## config.mk

```make
export PLATFORM = asap7
export DESIGN_NAME = noncoh_acc_ctrl
export DESIGN_NICKNAME = d
export VERILOG_FILES = /design/src/rtl/noncoh_acc_ctrl.sv
export SDC_FILE = /design/constraint.sdc
export NUM_CORES = 1
export LEC_CHECK = 0
export BUFFER_PORTS_ARGS = -buffer_cell BUFx4_ASAP7_75t_R
export CAP_MARGIN = 20
export CORE_MARGIN = 1
export CORE_UTILIZATION = 47
export CORNER = BC
export CTS_CLUSTER_DIAMETER = 10
export CTS_CLUSTER_SIZE = 25
export DETAILED_ROUTE_END_ITERATION = 8
export GPL_ROUTABILITY_DRIVEN = 0
export PLACE_DENSITY_LB_ADDON = 0.05
export SLEW_MARGIN = 10
export SYNTH_ARGS = -nofsm -noshare
export SYNTH_HDL_FRONTEND = slang
export SYNTH_SLANG_ARGS = --single-unit
```

## constraint.sdc

```tcl
# times in ps, capacitances in fF
create_clock -name clk -period 235 [get_ports clk]
set_clock_uncertainty 5 [all_clocks]
set_input_delay 11.75 -clock clk [delete_from_list [all_inputs] [get_ports clk]]
set_output_delay 11.75 -clock clk [all_outputs]
set_load 1 [all_outputs]
```

## src/rtl/noncoh_acc_ctrl.sv

```systemverilog
// Sequencer for the noncoherent accumulation datapath: sweeps coherent results and ping-pong
// noncoherent amplitudes through noncoh_sum, retrying once with extra_shift on overflow.
module noncoh_acc_ctrl #(
  parameter int unsigned AW    = 10,
  parameter int unsigned EXP_W = 4
) (
  input  logic             clk,
  input  logic             rst_b,
  input  logic             start,
  input  logic             first_pass,
  input  logic [AW-1:0]    cfg_len,
  input  logic [3:0]       cfg_coh_shift,
  input  logic [3:0]       cfg_noncoh_shift,
  output logic             busy,
  output logic             done,
  output logic [EXP_W-1:0] nc_exp,
  output logic             nc_bank,
  output logic             coh_rd_en,
  output logic [AW-1:0]    coh_rd_addr,
  input  logic [23:0]      coh_rd_data,
  output logic             nc_rd_en,
  output logic [AW:0]      nc_rd_addr,
  input  logic [7:0]       nc_rd_data,
  output logic             nc_wr_en,
  output logic [AW:0]      nc_wr_addr,
  output logic [7:0]       nc_wr_data,
  output logic             coh_valid,
  output logic [23:0]      coh_data,
  output logic [3:0]       coh_shift,
  output logic [7:0]       noncoh_data,
  output logic [3:0]       noncoh_shift,
  output logic             extra_shift,
  input  logic             exceed,
  input  logic [8:0]       noncoh_out
);

  typedef enum logic [2:0] {StIdle, StIssue, StDrain, StCheck, StDone} state_e;

  state_e           state_q;
  logic             first_q;
  logic [AW-1:0]    len_q;
  logic [3:0]       coh_shift_q;
  logic [3:0]       noncoh_shift_q;
  logic             src_q;
  logic             extra_q;
  logic             ovf_q;
  logic [AW-1:0]    k_q;
  logic [1:0]       drain_q;
  logic [3:0]       vld_q;
  logic [AW-1:0]    idx_q [4];
  logic             nc_bank_q;
  logic [EXP_W-1:0] nc_exp_q;
  logic [EXP_W:0]   exp_sum;
  logic [EXP_W-1:0] exp_next;

  always_comb begin
    exp_sum  = {1'b0, (first_q ? {EXP_W{1'b0}} : nc_exp_q)} + {{EXP_W{1'b0}}, extra_q};
    exp_next = exp_sum[EXP_W] ? {EXP_W{1'b1}} : exp_sum[EXP_W-1:0];
  end

  always_ff @(posedge clk or negedge rst_b) begin
    if (!rst_b) begin
      state_q        <= StIdle;
      first_q        <= 1'b0;
      len_q          <= '0;
      coh_shift_q    <= '0;
      noncoh_shift_q <= '0;
      src_q          <= 1'b0;
      extra_q        <= 1'b0;
      ovf_q          <= 1'b0;
      k_q            <= '0;
      drain_q        <= '0;
      vld_q          <= '0;
      for (int i = 0; i < 4; i++) idx_q[i] <= '0;
      nc_bank_q      <= 1'b0;
      nc_exp_q       <= '0;
    end else begin
      // Stage i of the pipe corresponds to cycle T+k+i+1 of an index issued at T+k.
      vld_q    <= {vld_q[2:0], state_q == StIssue};
      idx_q[0] <= k_q;
      idx_q[1] <= idx_q[0];
      idx_q[2] <= idx_q[1];
      idx_q[3] <= idx_q[2];
      if (vld_q[2] && exceed && !extra_q) ovf_q <= 1'b1;
      unique case (state_q)
        StIdle: begin
          if (start) begin
            first_q        <= first_pass;
            len_q          <= cfg_len;
            coh_shift_q    <= cfg_coh_shift;
            noncoh_shift_q <= first_pass ? 4'd0 : cfg_noncoh_shift;
            src_q          <= nc_bank_q;
            extra_q        <= 1'b0;
            ovf_q          <= 1'b0;
            k_q            <= '0;
            state_q        <= (cfg_len == '0) ? StCheck : StIssue;
          end
        end
        StIssue: begin
          if (k_q == len_q - 1'b1) begin
            drain_q <= '0;
            state_q <= StDrain;
          end else begin
            k_q <= k_q + 1'b1;
          end
        end
        StDrain: begin
          if (drain_q == 2'd3) state_q <= StCheck;
          else drain_q <= drain_q + 1'b1;
        end
        StCheck: begin
          if (ovf_q && !extra_q) begin
            extra_q <= 1'b1;
            ovf_q   <= 1'b0;
            k_q     <= '0;
            state_q <= StIssue;
          end else begin
            state_q <= StDone;
          end
        end
        StDone: begin
          nc_bank_q <= ~src_q;
          nc_exp_q  <= exp_next;
          state_q   <= StIdle;
        end
        default: state_q <= StIdle;
      endcase
    end
  end

  assign busy         = (state_q != StIdle);
  assign done         = (state_q == StDone);
  assign nc_exp       = nc_exp_q;
  assign nc_bank      = nc_bank_q;
  assign coh_rd_en    = (state_q == StIssue);
  assign coh_rd_addr  = coh_rd_en ? k_q : '0;
  assign coh_valid    = vld_q[0];
  assign coh_data     = vld_q[0] ? coh_rd_data : '0;
  assign nc_rd_en     = vld_q[1] && !first_q;
  assign nc_rd_addr   = nc_rd_en ? {src_q, idx_q[1]} : '0;
  assign noncoh_data  = (vld_q[2] && !first_q) ? nc_rd_data : '0;
  assign nc_wr_en     = vld_q[3];
  assign nc_wr_addr   = vld_q[3] ? {~src_q, idx_q[3]} : '0;
  assign nc_wr_data   = !vld_q[3] ? 8'd0 : (noncoh_out[8] ? 8'd255 : noncoh_out[7:0]);
  assign coh_shift    = coh_shift_q;
  assign noncoh_shift = noncoh_shift_q;
  assign extra_shift  = extra_q;

endmodule

```

==> results of run 1 <==
## worst max-delay path by stage
stage                         from  endpoint  slack (ps)  cells past startpoint
after floorplan           len_q[5]    k_q[7]         -14                      9
after global placement    len_q[3]    k_q[3]          -3                      7
after detailed placement  len_q[1]    k_q[3]          -6                      7
after CTS                 len_q[3]    k_q[8]          -9                      8
after global routing      len_q[3]    k_q[8]         -15                      8
final                     len_q[3]    k_q[8]         -10                      8
## kinds of logic (layout without fill, tap and decap cells)
| kind of cell | after synthesis | count (layout) | share of synthesized area [%] |
|---|---|---|---|
| AO/OA/AOI/OAI | 85 | 85 | 14.9 |
| XOR/XNOR | 9 | 9 | 2.30 |
| buffers and inverters | 95 | 348 | 8.15 |
| flip-flops | 86 | 86 | 52.0 |
| other | 1 | 86 | 0.0698 |
| AND/OR/NAND/NOR | 153 | 154 | 22.6 |
## sequential cells by signal (all words and copies together), names as in the netlist
register and flops:
k_q 10, extra_shift 1, first_q 1, idx_q 40, ovf_q 1, vld_q 4
src_q 1, nc_exp 4, state_q 3, noncoh_shift 4, nc_bank 1, len_q 10
coh_shift 4, drain_q 2
## critical path, cell delays in order (launching register included)
cell and delay [ps]:
DFFASRHQNx1 50, AND4x2 31, XNOR2x2 26, AO21x1 14, OA211x2 34, BUFx6f 18, AO31x2 18, OR3x1 21
AO221x2 23
## where the power goes
part	switching [mW]	total [mW]	internal (mW)	leakage, nW
clock network	0.192	0.348	0.156	1.37
logic	0.644	1.56	0.912	41.6
registers	0.101	0.808	0.707	9.43
## through the flow
step	utilization (%)	power (mW)	cells	instance area, um^2
after floorplan	-	1.72	514	66.9
after detailed placement	66.1	2.27	763	86.2
final	71.9	2.71	852	93.8
after global routing	71.9	2.81	852	93.8
after CTS	71.5	2.69	848	93.3
after global placement	66.1	2.25	763	86.2
## cell usage in the layout (no fill, tap or decap), types with 4 or more instances in the layout
master	Yosys	final
AND2x2	43	43
AND3x1	43	42
AND4x1	7	7
AO21x1	36	36
AOI21x1	4	4
BUFx2	17	64
BUFx3	0	36
BUFx4	0	164
BUFx6f	4	4
DFFASRHQNx1	86	86
INVx1	71	71
NAND2x1	9	9
NOR2x1	24	24
OA211x2	4	4
OA21x2	22	22
OAI21x1	5	5
OR3x1	7	7
OR4x1	6	6
TIEHIx1	1	86
XNOR2x2	4	4
XOR2x2	5	5
## cells in the mapped netlist (all sizes together)
cell type  instances
AND2              43
AND3              44
AND4               8
AND5               5
AO21              37
AO211              1
AO221              5
AO31               3
AO32               1
AOI21              4
AOI211             1
BUF               21
DFFASRHQN         86
INV               74
NAND2              9
NAND3              3
NOR2              24
OA21              22
OA211              4
OA22               1
OAI21              5
OAI22              1
OR2                3
OR3                7
OR4                6
OR5                1
TIEHI              1
XNOR2              4
XOR2               5
## routing by layer
layer / share of wire (%) / GRT usage, % / wire, um
M2: 32 / 19.0 / 443
M6: 0 / 0 / 0
M5: 7.1 / 4.22 / 99
M3: 52 / 20.6 / 724
M7: 0 / 0 / 0
M4: 9.2 / 2.69 / 128
## timing repair
item	in CTS	in global routing
resized for setup	2	3
hold buffers	62	1
setup buffers	6	3
setup endpoints to repair	17	22
gates cloned	1	0
pin swaps	4	6
hold endpoints to repair	106	1
## area by class of cell
| cell class | count | area, um^2 | share of cell area [%] |
|---|---|---|---|
| clock buffer | 12 | 1.40 | 1.49 |
| clock inverter | 4 | 0.350 | 0.373 |
| inverter | 74 | 3.28 | 3.50 |
| multi-input combinational | 248 | 25.8 | 27.5 |
| sequential | 86 | 32.6 | 34.8 |
| tap | 84 | 2.45 | 2.61 |
| tie | 86 | 3.76 | 4.01 |
| timing repair buffer | 258 | 24.1 | 25.7 |
==> run summary, run 1 <==
outcome -> finished, violations left
failing checks -> negative setup slack
antenna-violating nets left -> 0
actual slew at the worst max-slew pin -> 151 ps
Synth area leader -> DFFASRHQNx1
final setup TNS -> -78.1 ps
Hold Crit Class -> in2async
worst r2r dst -> k_q[8]
maximum VDD drop -> 0.0126 V
Vias -> 5143
CP max FO -> 5
pwr dens -> 28900 nW/um^2
Tmin final -> 245 ps
Routed WL per cell -> 1.64 um
post-synth cell types -> 36
Via density -> 6.04
initial DRC count -> 103
ANT cells -> 0
max_slew headroom -> 52.8%
Starting Density -> 48.0%
first-pass GRT wire length -> 2260 um
largest net degree at the start of global routing -> 67
io pins -> 156
critical path class -> reg2reg
filler instances -> 690
max frequency -> 4070 MHz
Setup WS post-layout -> -10.4 ps
root buffer cell -> BUFx4
reg2reg path depth -> 8
clk sinks -> 86
Die H -> 13.5 um
IO buf count -> 155
Hold Vio Cnt, Final -> 0
dpl ws -> -5.50 ps
worst hold slack -> 6.28 ps
Setup-failing EPs final -> 12
share of layout cells above drive strength 1 -> 48.8%
unrepaired setup endpoints after global routing -> true
DRT Pass-1 Iters -> 4
R2R setup slack -> -10 ps
worst path arrival time -> 285 ps
Avg Inst Size Synth -> 0.146 um^2
synthesized flop and latch total -> 86
Routed WL -> 1400 um
Post-Syn Instances -> 429
warnings from Yosys -> 1
Synth Cell Area -> 62.6 um^2
Lkg Pwr -> 52.4 nW
Core Region -> 130 um^2
CTS tree -> done
die width -> 13.5 um
Crit. End Element -> register
vias in the first global route -> 4969
post-DP HPWL -> 1040 um
Overflow after GRT -> 0
top post-synthesis cells by area -> DFFASRHQNx1 52%, AND2x2 6.0%, AND3x1 6.0%, AO21x1 5.0%, INVx1 5.0%
Yosys top cell area share -> 52.0%
H-tree depth -> 3
Clock Latency Late Sink -> 47 ps
num rows -> 42
CP required -> 274 ps
Max Transition Viols Final -> 0
CTS buffer count -> 9
all-layer global routing usage -> 9.51%
Reg clk slew, reported paths -> 20 ps
nets -> 827
final worst path period share -> 104%
Max Buffers Root-to-Sink -> 2
RR Startpoint -> len_q[3]
die area -> 183 um^2
max_cap viols -> 0
area delta synth->final -> 49.8%
CP Launch Type -> register
DRC viols -> 0
post-synthesis sequential area ratio -> 52.0%
Power figures use the tool's default switching activity.
==> inputs of run 2 (changes only) <==
ABC_AREA = 1   (was not set)
CORE_UTILIZATION = 48   (was 47)
SLEW_MARGIN = 0   (was 10)
==> run summary, run 2 <==
outcome -> finished, violations left
failing checks -> negative setup slack
CP Launch Type -> register
DRC viols -> 0
root buffer cell -> BUFx4
Core Region -> 138 um^2
CP required -> 266 ps
Clk pwr share -> 12.6%
all-layer global routing usage -> 9.50%
initial DRC count -> 57
CP max FO -> 5
RR Startpoint -> len_q[1]
share of layout cells above drive strength 1 -> 42.8%
most common library cell in the layout ignoring fill and taps -> BUFx4
worst hold slack -> 0.0316 ps
pwr dens -> 28400 nW/um^2
Reg clk slew, reported paths -> 23 ps
io pins -> 156
M4 wire len -> 116 um
unrepaired setup endpoints after global routing -> true
compound-gate portion of the synthesized area -> 11.8%
post-synthesis sequential area ratio -> 47.9%
Placed Instances -> 827
M2 Wirelength -> 506 um
Simple-Gate Fraction of Synth Area -> 28.2%
max_cap viols -> 0
vias in the first global route -> 5086
Psw -> 1.19 mW
maximum VDD drop -> 0.0140 V
number of flip-flops in the largest register -> 40
Design Power -> 2.83 mW
die width -> 13.9 um
Crit. End Element -> register
Gate power share -> 61.5%
Yosys top cell area share -> 47.9%
max_slew headroom -> 48.8%
synthesized flop and latch total -> 86
Crit path largest cell delay -> 51 ps
Net Sw Frac -> 42.2%
cells along the critical path -> NAND2x2 > NOR2x2 > NAND3x1 > XNOR2x2 > OAI21x1 > NOR2x2 > BUFx3 > AOI21x1 > INVx1 > NAND2x1 > OAI21x1
Overflow after GRT -> 0
asr flop ratio synth -> 100%
Max Transition Viols Final -> 0
IO buf count -> 155
Reg with most FFs -> idx_q
critical path class -> reg2reg
DRT Pass-1 Iters -> 4
Setup-failing EPs final -> 14
H-tree depth -> 3
Die H -> 13.9 um
Clock Latency Late Sink -> 50 ps
nets -> 879
M3 routed wirelength -> 767 um
filler instances -> 720
Lkg Pwr -> 52.7 nW
largest family of logic cells by synthesized area -> simple AND/OR/NAND/NOR gates
Slowest cell on crit path -> DFFASRHQNx1
Synth Cell Area -> 68.1 um^2
clk sinks -> 86
final non-filler cell total -> 906
Vias -> 5265
Post-Syn Instances -> 480
Hold Vio Cnt, Final -> 0
antenna-violating nets left -> 0
synthesized-area fraction occupied by adder cells -> 0%
largest net degree at the start of global routing -> 75
post-synth cell types -> 32
xor and xnor area share after synthesis -> 4.30%
CTS buffer count -> 9
Critical Path Source -> len_q[1]
area delta synth->final -> 46.4%
Routed WL per cell -> 1.62 um
worst path arrival time -> 272 ps
Avg Inst Size Synth -> 0.142 um^2
first-pass GRT wire length -> 2370 um
Setup WS post-layout -> -5.87 ps
most frequent cells in the layout -> 164 x BUFx4, 86 x DFFASRHQNx1, 86 x TIEHIx1, 84 x INVx1, 62 x BUFx2
num rows -> 43
Tmin final -> 241 ps
post-DP HPWL -> 1130 um
dpl ws -> -2.18 ps
Max Buffers Root-to-Sink -> 2
Routed WL -> 1470 um
internal power -> 1.64 mW
top_reg_cell synth -> DFFASRHQNx1
warnings from Yosys -> 1
sequential share of power -> 25.9%
top post-synthesis cells by count -> 86 x DFFASRHQNx1, 86 x INVx1, 47 x NOR2x1
actual slew at the worst max-slew pin -> 164 ps
Hold Crit Class -> in2async
max frequency -> 4150 MHz
Via density -> 5.81
die area -> 193 um^2
ANT cells -> 0
Starting Density -> 49.4%
final worst path period share -> 102%
Synth area leader -> DFFASRHQNx1
top post-synthesis cells by area -> DFFASRHQNx1 48%, NOR2x1 6.0%, AND3x1 5.5%, INVx1 5.5%, NAND2x1 5.5%
biggest regs -> idx_q x40, k_q x10, len_q x10
CTS tree -> done
## run 2: cell count changes in the layout (fill, tap and decap cells not counted), moves of 6 or more
cell,change
OAI21x1,+16
AO21x1,-17
AND2x2,-13
NOR2x1,+23
OR3x1,-7
NAND2x1,+32
INVx1,+13
NAND3x1,+13
OA21x2,-9
AO22x1,+6
AND4x1,-7
XOR2x2,+7
## run 2: final cells by class
| type | count | area [um^2] | share of cell area [%] |
|---|---|---|---|
| clock buffers | 9 | 0.919 | 0.922 |
| inverters | 89 | 3.97 | 3.98 |
| repair buffers | 257 | 24.0 | 24.1 |
| flip-flops and latches | 86 | 32.6 | 32.7 |
| multi-input cells | 286 | 30.3 | 30.4 |
| clock inverters | 7 | 1.65 | 1.65 |
| well taps | 86 | 2.51 | 2.52 |
| tie cells | 86 | 3.76 | 3.77 |
## run 2: worst max-delay path, delay by kind of cell (launching register included)
family / cells / cell delay, ps
xor gates and xnor gates: 1 / 28
DFF: 1 / 51
and+or+nand+nor: 5 / 85
buffers and inverters: 2 / 25
AOI/OAI and AO/OA: 3 / 30
## run 2: logic make-up (layout without fill, tap and decap cells)
family	Yosys count	after routing
and+or+nand+nor	194	194
buffers and inverters	107	362
xor gates and xnor gates	18	18
AOI/OAI and AO/OA	74	74
other	1	86
DFF	86	86
## run 2: power groups by stage
stage	Clock, mW	Sequential, mW	Combinational, mW
2_1_floorplan	0	0.741	1.14
3_5_place_dp	0	0.743	1.64
4_1_cts	0.362	0.733	1.73
6_report	0.358	0.732	1.74
3_3_place_gp	0	0.740	1.63
5_1_grt	0.379	0.742	1.82
## run 2: what timing repair did
item                                    in CTS  in global routing
setup buffers                                0                  1
pin swaps                                    5                  5
endpoints found under the hold margin      109                  0
hold buffers                                62                  0
endpoints found under the setup margin      14                 14
resized for setup                            2                  2
## run 2: metal layers
layer,vias up,part of all wire (%),global-route usage (%)
M1,2071,-,-
M2,2785,34,19.8
M3,306,52,20.2
M4,103,7.9,2.42
M5,0,5.6,4.07
M6,0,0,0
M7,-,0,0
## run 2: stage by stage
step | TNS, ps | utilization, % | area (um^2)
floorplan | -82.0 | - | 71.8
global placement | 0 | 67.0 | 92.3
detailed placement | -20.2 | 67.0 | 92.3
CTS | -67.5 | 72.1 | 99.5
global route | -167 | 72.3 | 99.7
finish | -61.1 | 72.3 | 99.7
## run 2: worst paths after layout
path	endpoint	slack, ps	cells after the start
setup / recovery	state_q[1]	-6	11
hold / removal	idx_q[27]	0.03	3
setup reg to reg	state_q[1]	-6	11
hold reg to reg	idx_q[21]	23	1
max in group asynchronous	idx_q[13]	168	4
min in group clk	first_q	5	5
==> inputs of run 3 (changes only) <==
BUFFER_PORTS_ARGS = not set   (was -buffer_cell BUFx4_ASAP7_75t_R)
CORE_UTILIZATION = 53   (was 48)
DONT_BUFFER_PORTS = 1   (was not set)
==> run summary, run 3 (synthesis gave the netlist of run 2 again) <==
die width -> 13.3 um
Lkg Pwr -> 40.9 nW
most common library cell in the layout ignoring fill and taps -> BUFx2
Final Cell Area -> 86.1 um^2
worst path arrival time -> 273 ps
Vias -> 4877
Net Sw Frac -> 45.1%
CTS buffer count -> 9
vias in the first global route -> 4522
Tmin final -> 242 ps
number of flip-flops in the largest register -> 40
most frequent cells in the layout -> 90 x BUFx2, 86 x DFFASRHQNx1, 86 x TIEHIx1, 85 x INVx1, 47 x NOR2x1
Reg clk slew, reported paths -> 22 ps
Clock Latency Late Sink -> 50 ps
Top Family by Delay on Critical Path -> simple AND/OR/NAND/NOR gates
IO buf count -> 0
Psw -> 1.17 mW
maximum VDD drop -> 0.0202 V
Setup WS post-layout -> -6.83 ps
largest net degree at the start of global routing -> 87
CP required -> 266 ps
sequential share of power -> 28.1%
max_cap viols -> 0
nets -> 752
Die H -> 13.3 um
final worst path period share -> 103%
io pins -> 156
outcome -> finished, violations left
Gate power share -> 58.5%
final non-filler cell total -> 775
Hold Crit Class -> in2reg
CTS tree -> done
Placed Instances -> 663
Routed WL per cell -> 1.84 um
actual slew at the worst max-slew pin -> 135 ps
cells along the critical path -> NAND2x2 > NOR2x2 > XOR2x2 > XOR2x2 > NAND2x1 > NOR2x2 > BUFx3 > AOI21x1 > INVx1 > NAND2x1 > OAI21x1
Setup-failing EPs final -> 14
all-layer global routing usage -> 9.79%
first-pass GRT wire length -> 2220 um
unrepaired setup endpoints after global routing -> true
Reg with most FFs -> idx_q
Overflow after GRT -> 0
biggest regs -> idx_q x40, k_q x10, len_q x10
failing checks -> negative setup slack
ANT cells -> 0
Max Transition Viols Final -> 0
post-DP HPWL -> 1000 um
critical path class -> reg2reg
initial DRC count -> 135
max frequency -> 4140 MHz
Slowest cell on crit path -> DFFASRHQNx1
Design Power -> 2.59 mW
pwr dens -> 30100 nW/um^2
antenna-violating nets left -> 0
Starting Density -> 54.5%
die area -> 178 um^2
Worst Path Buf+Inv -> 2
area delta synth->final -> 26.4%
Core Region -> 125 um^2
Crit path largest cell delay -> 53 ps
H-tree depth -> 3
DRT Pass-1 Iters -> 3
Hold Vio Cnt, Final -> 0
CP Launch Type -> register
Max Buffers Root-to-Sink -> 2
DRC viols -> 0
CP max FO -> 5
clk sinks -> 86
Via density -> 6.29
internal power -> 1.42 mW
filler instances -> 650
root buffer cell -> BUFx4
max_slew headroom -> 57.9%
placed cell area -> 76.0 um^2
Crit. End Element -> register
Clk pwr share -> 13.3%
num rows -> 41
Routed WL -> 1430 um
share of layout cells above drive strength 1 -> 32.2%
==> run 3: final timing paths <==
| kind | from | end | slack (ps) | depth (start not counted) |
|---|---|---|---|---|
| max | len_q[0] | state_q[1] | -7 | 11 |
| min | cfg_coh_shift[1] | coh_shift[1] | 3 | 5 |
| max reg2reg | len_q[0] | state_q[1] | -7 | 11 |
| min reg2reg | idx_q[33] | idx_q[23] | 24 | 1 |
| max in group asynchronous | rst_b | len_q[2] | 171 | 5 |
| min in group asynchronous | rst_b | idx_q[6] | 8 | 5 |
==> run 3: what timing repair did <==
item | CTS | global route
setup buffers | 2 | 1
hold buffers | 90 | 2
hold endpoints to repair | 110 | 5
pin swaps | 1 | 3
cloned | 0 | 1
setup endpoints to repair | 14 | 14
==> run 3: worst register-to-register path, delay by kind of cell (launching register included) <==
| family | cells | stage delay, ps |
|---|---|---|
| AND/OR/NAND/NOR | 5 | 71 |
| XOR/XNOR | 2 | 54 |
| flip-flops | 1 | 53 |
| buffers and inverters | 2 | 27 |
| AO/OA/AOI/OAI | 2 | 20 |
==> run 3: power by group through the flow <==
stage	Combinational, mW	Clock [mW]	Sequential [mW]
after floorplan	1.14	0	0.741
after global placement	1.33	0	0.739
after detailed placement	1.34	0	0.741
after CTS	1.48	0.351	0.728
after global routing	1.58	0.368	0.739
final	1.52	0.346	0.729
==> run 3: final cells by class <==
cell class,instances,area [um^2],share of cell area (%)
clock buffers,9,0.919,1.07
flip-flops and latches,86,32.6,37.9
multi-input cells,287,30.5,35.5
repair buffers,129,10.4,12.1
inverters,89,3.95,4.59
tie cells,86,3.76,4.37
well taps,82,2.39,2.78
clock inverters,7,1.55,1.80
==> run 3: per-stage QoR <==
step / setup slack (ps) / TNS [ps] / hold WS, ps / utilization, %
global placement: -0.160 / -0.201 / -3.85 / 60.8
finish: -6.83 / -63.3 / 3.00 / 68.9
floorplan: -8.37 / -82.0 / -10.2 / -
detailed placement: -2.61 / -19.4 / -5.00 / 60.8
CTS: -6.26 / -54.8 / 0.267 / 68.4
global route: -11.9 / -148 / 0.463 / 68.9
==> run 3: layer usage <==
metal | vias to the layer above | wire length [um] | track usage, %
M1 | 1817 | - | -
M2 | 2637 | 486 | 20.9
M3 | 327 | 721 | 19.8
M4 | 96 | 139 | 3.16
M5 | 0 | 77 | 4.50
M6 | 0 | 0 | 0
M7 | - | 0 | 0
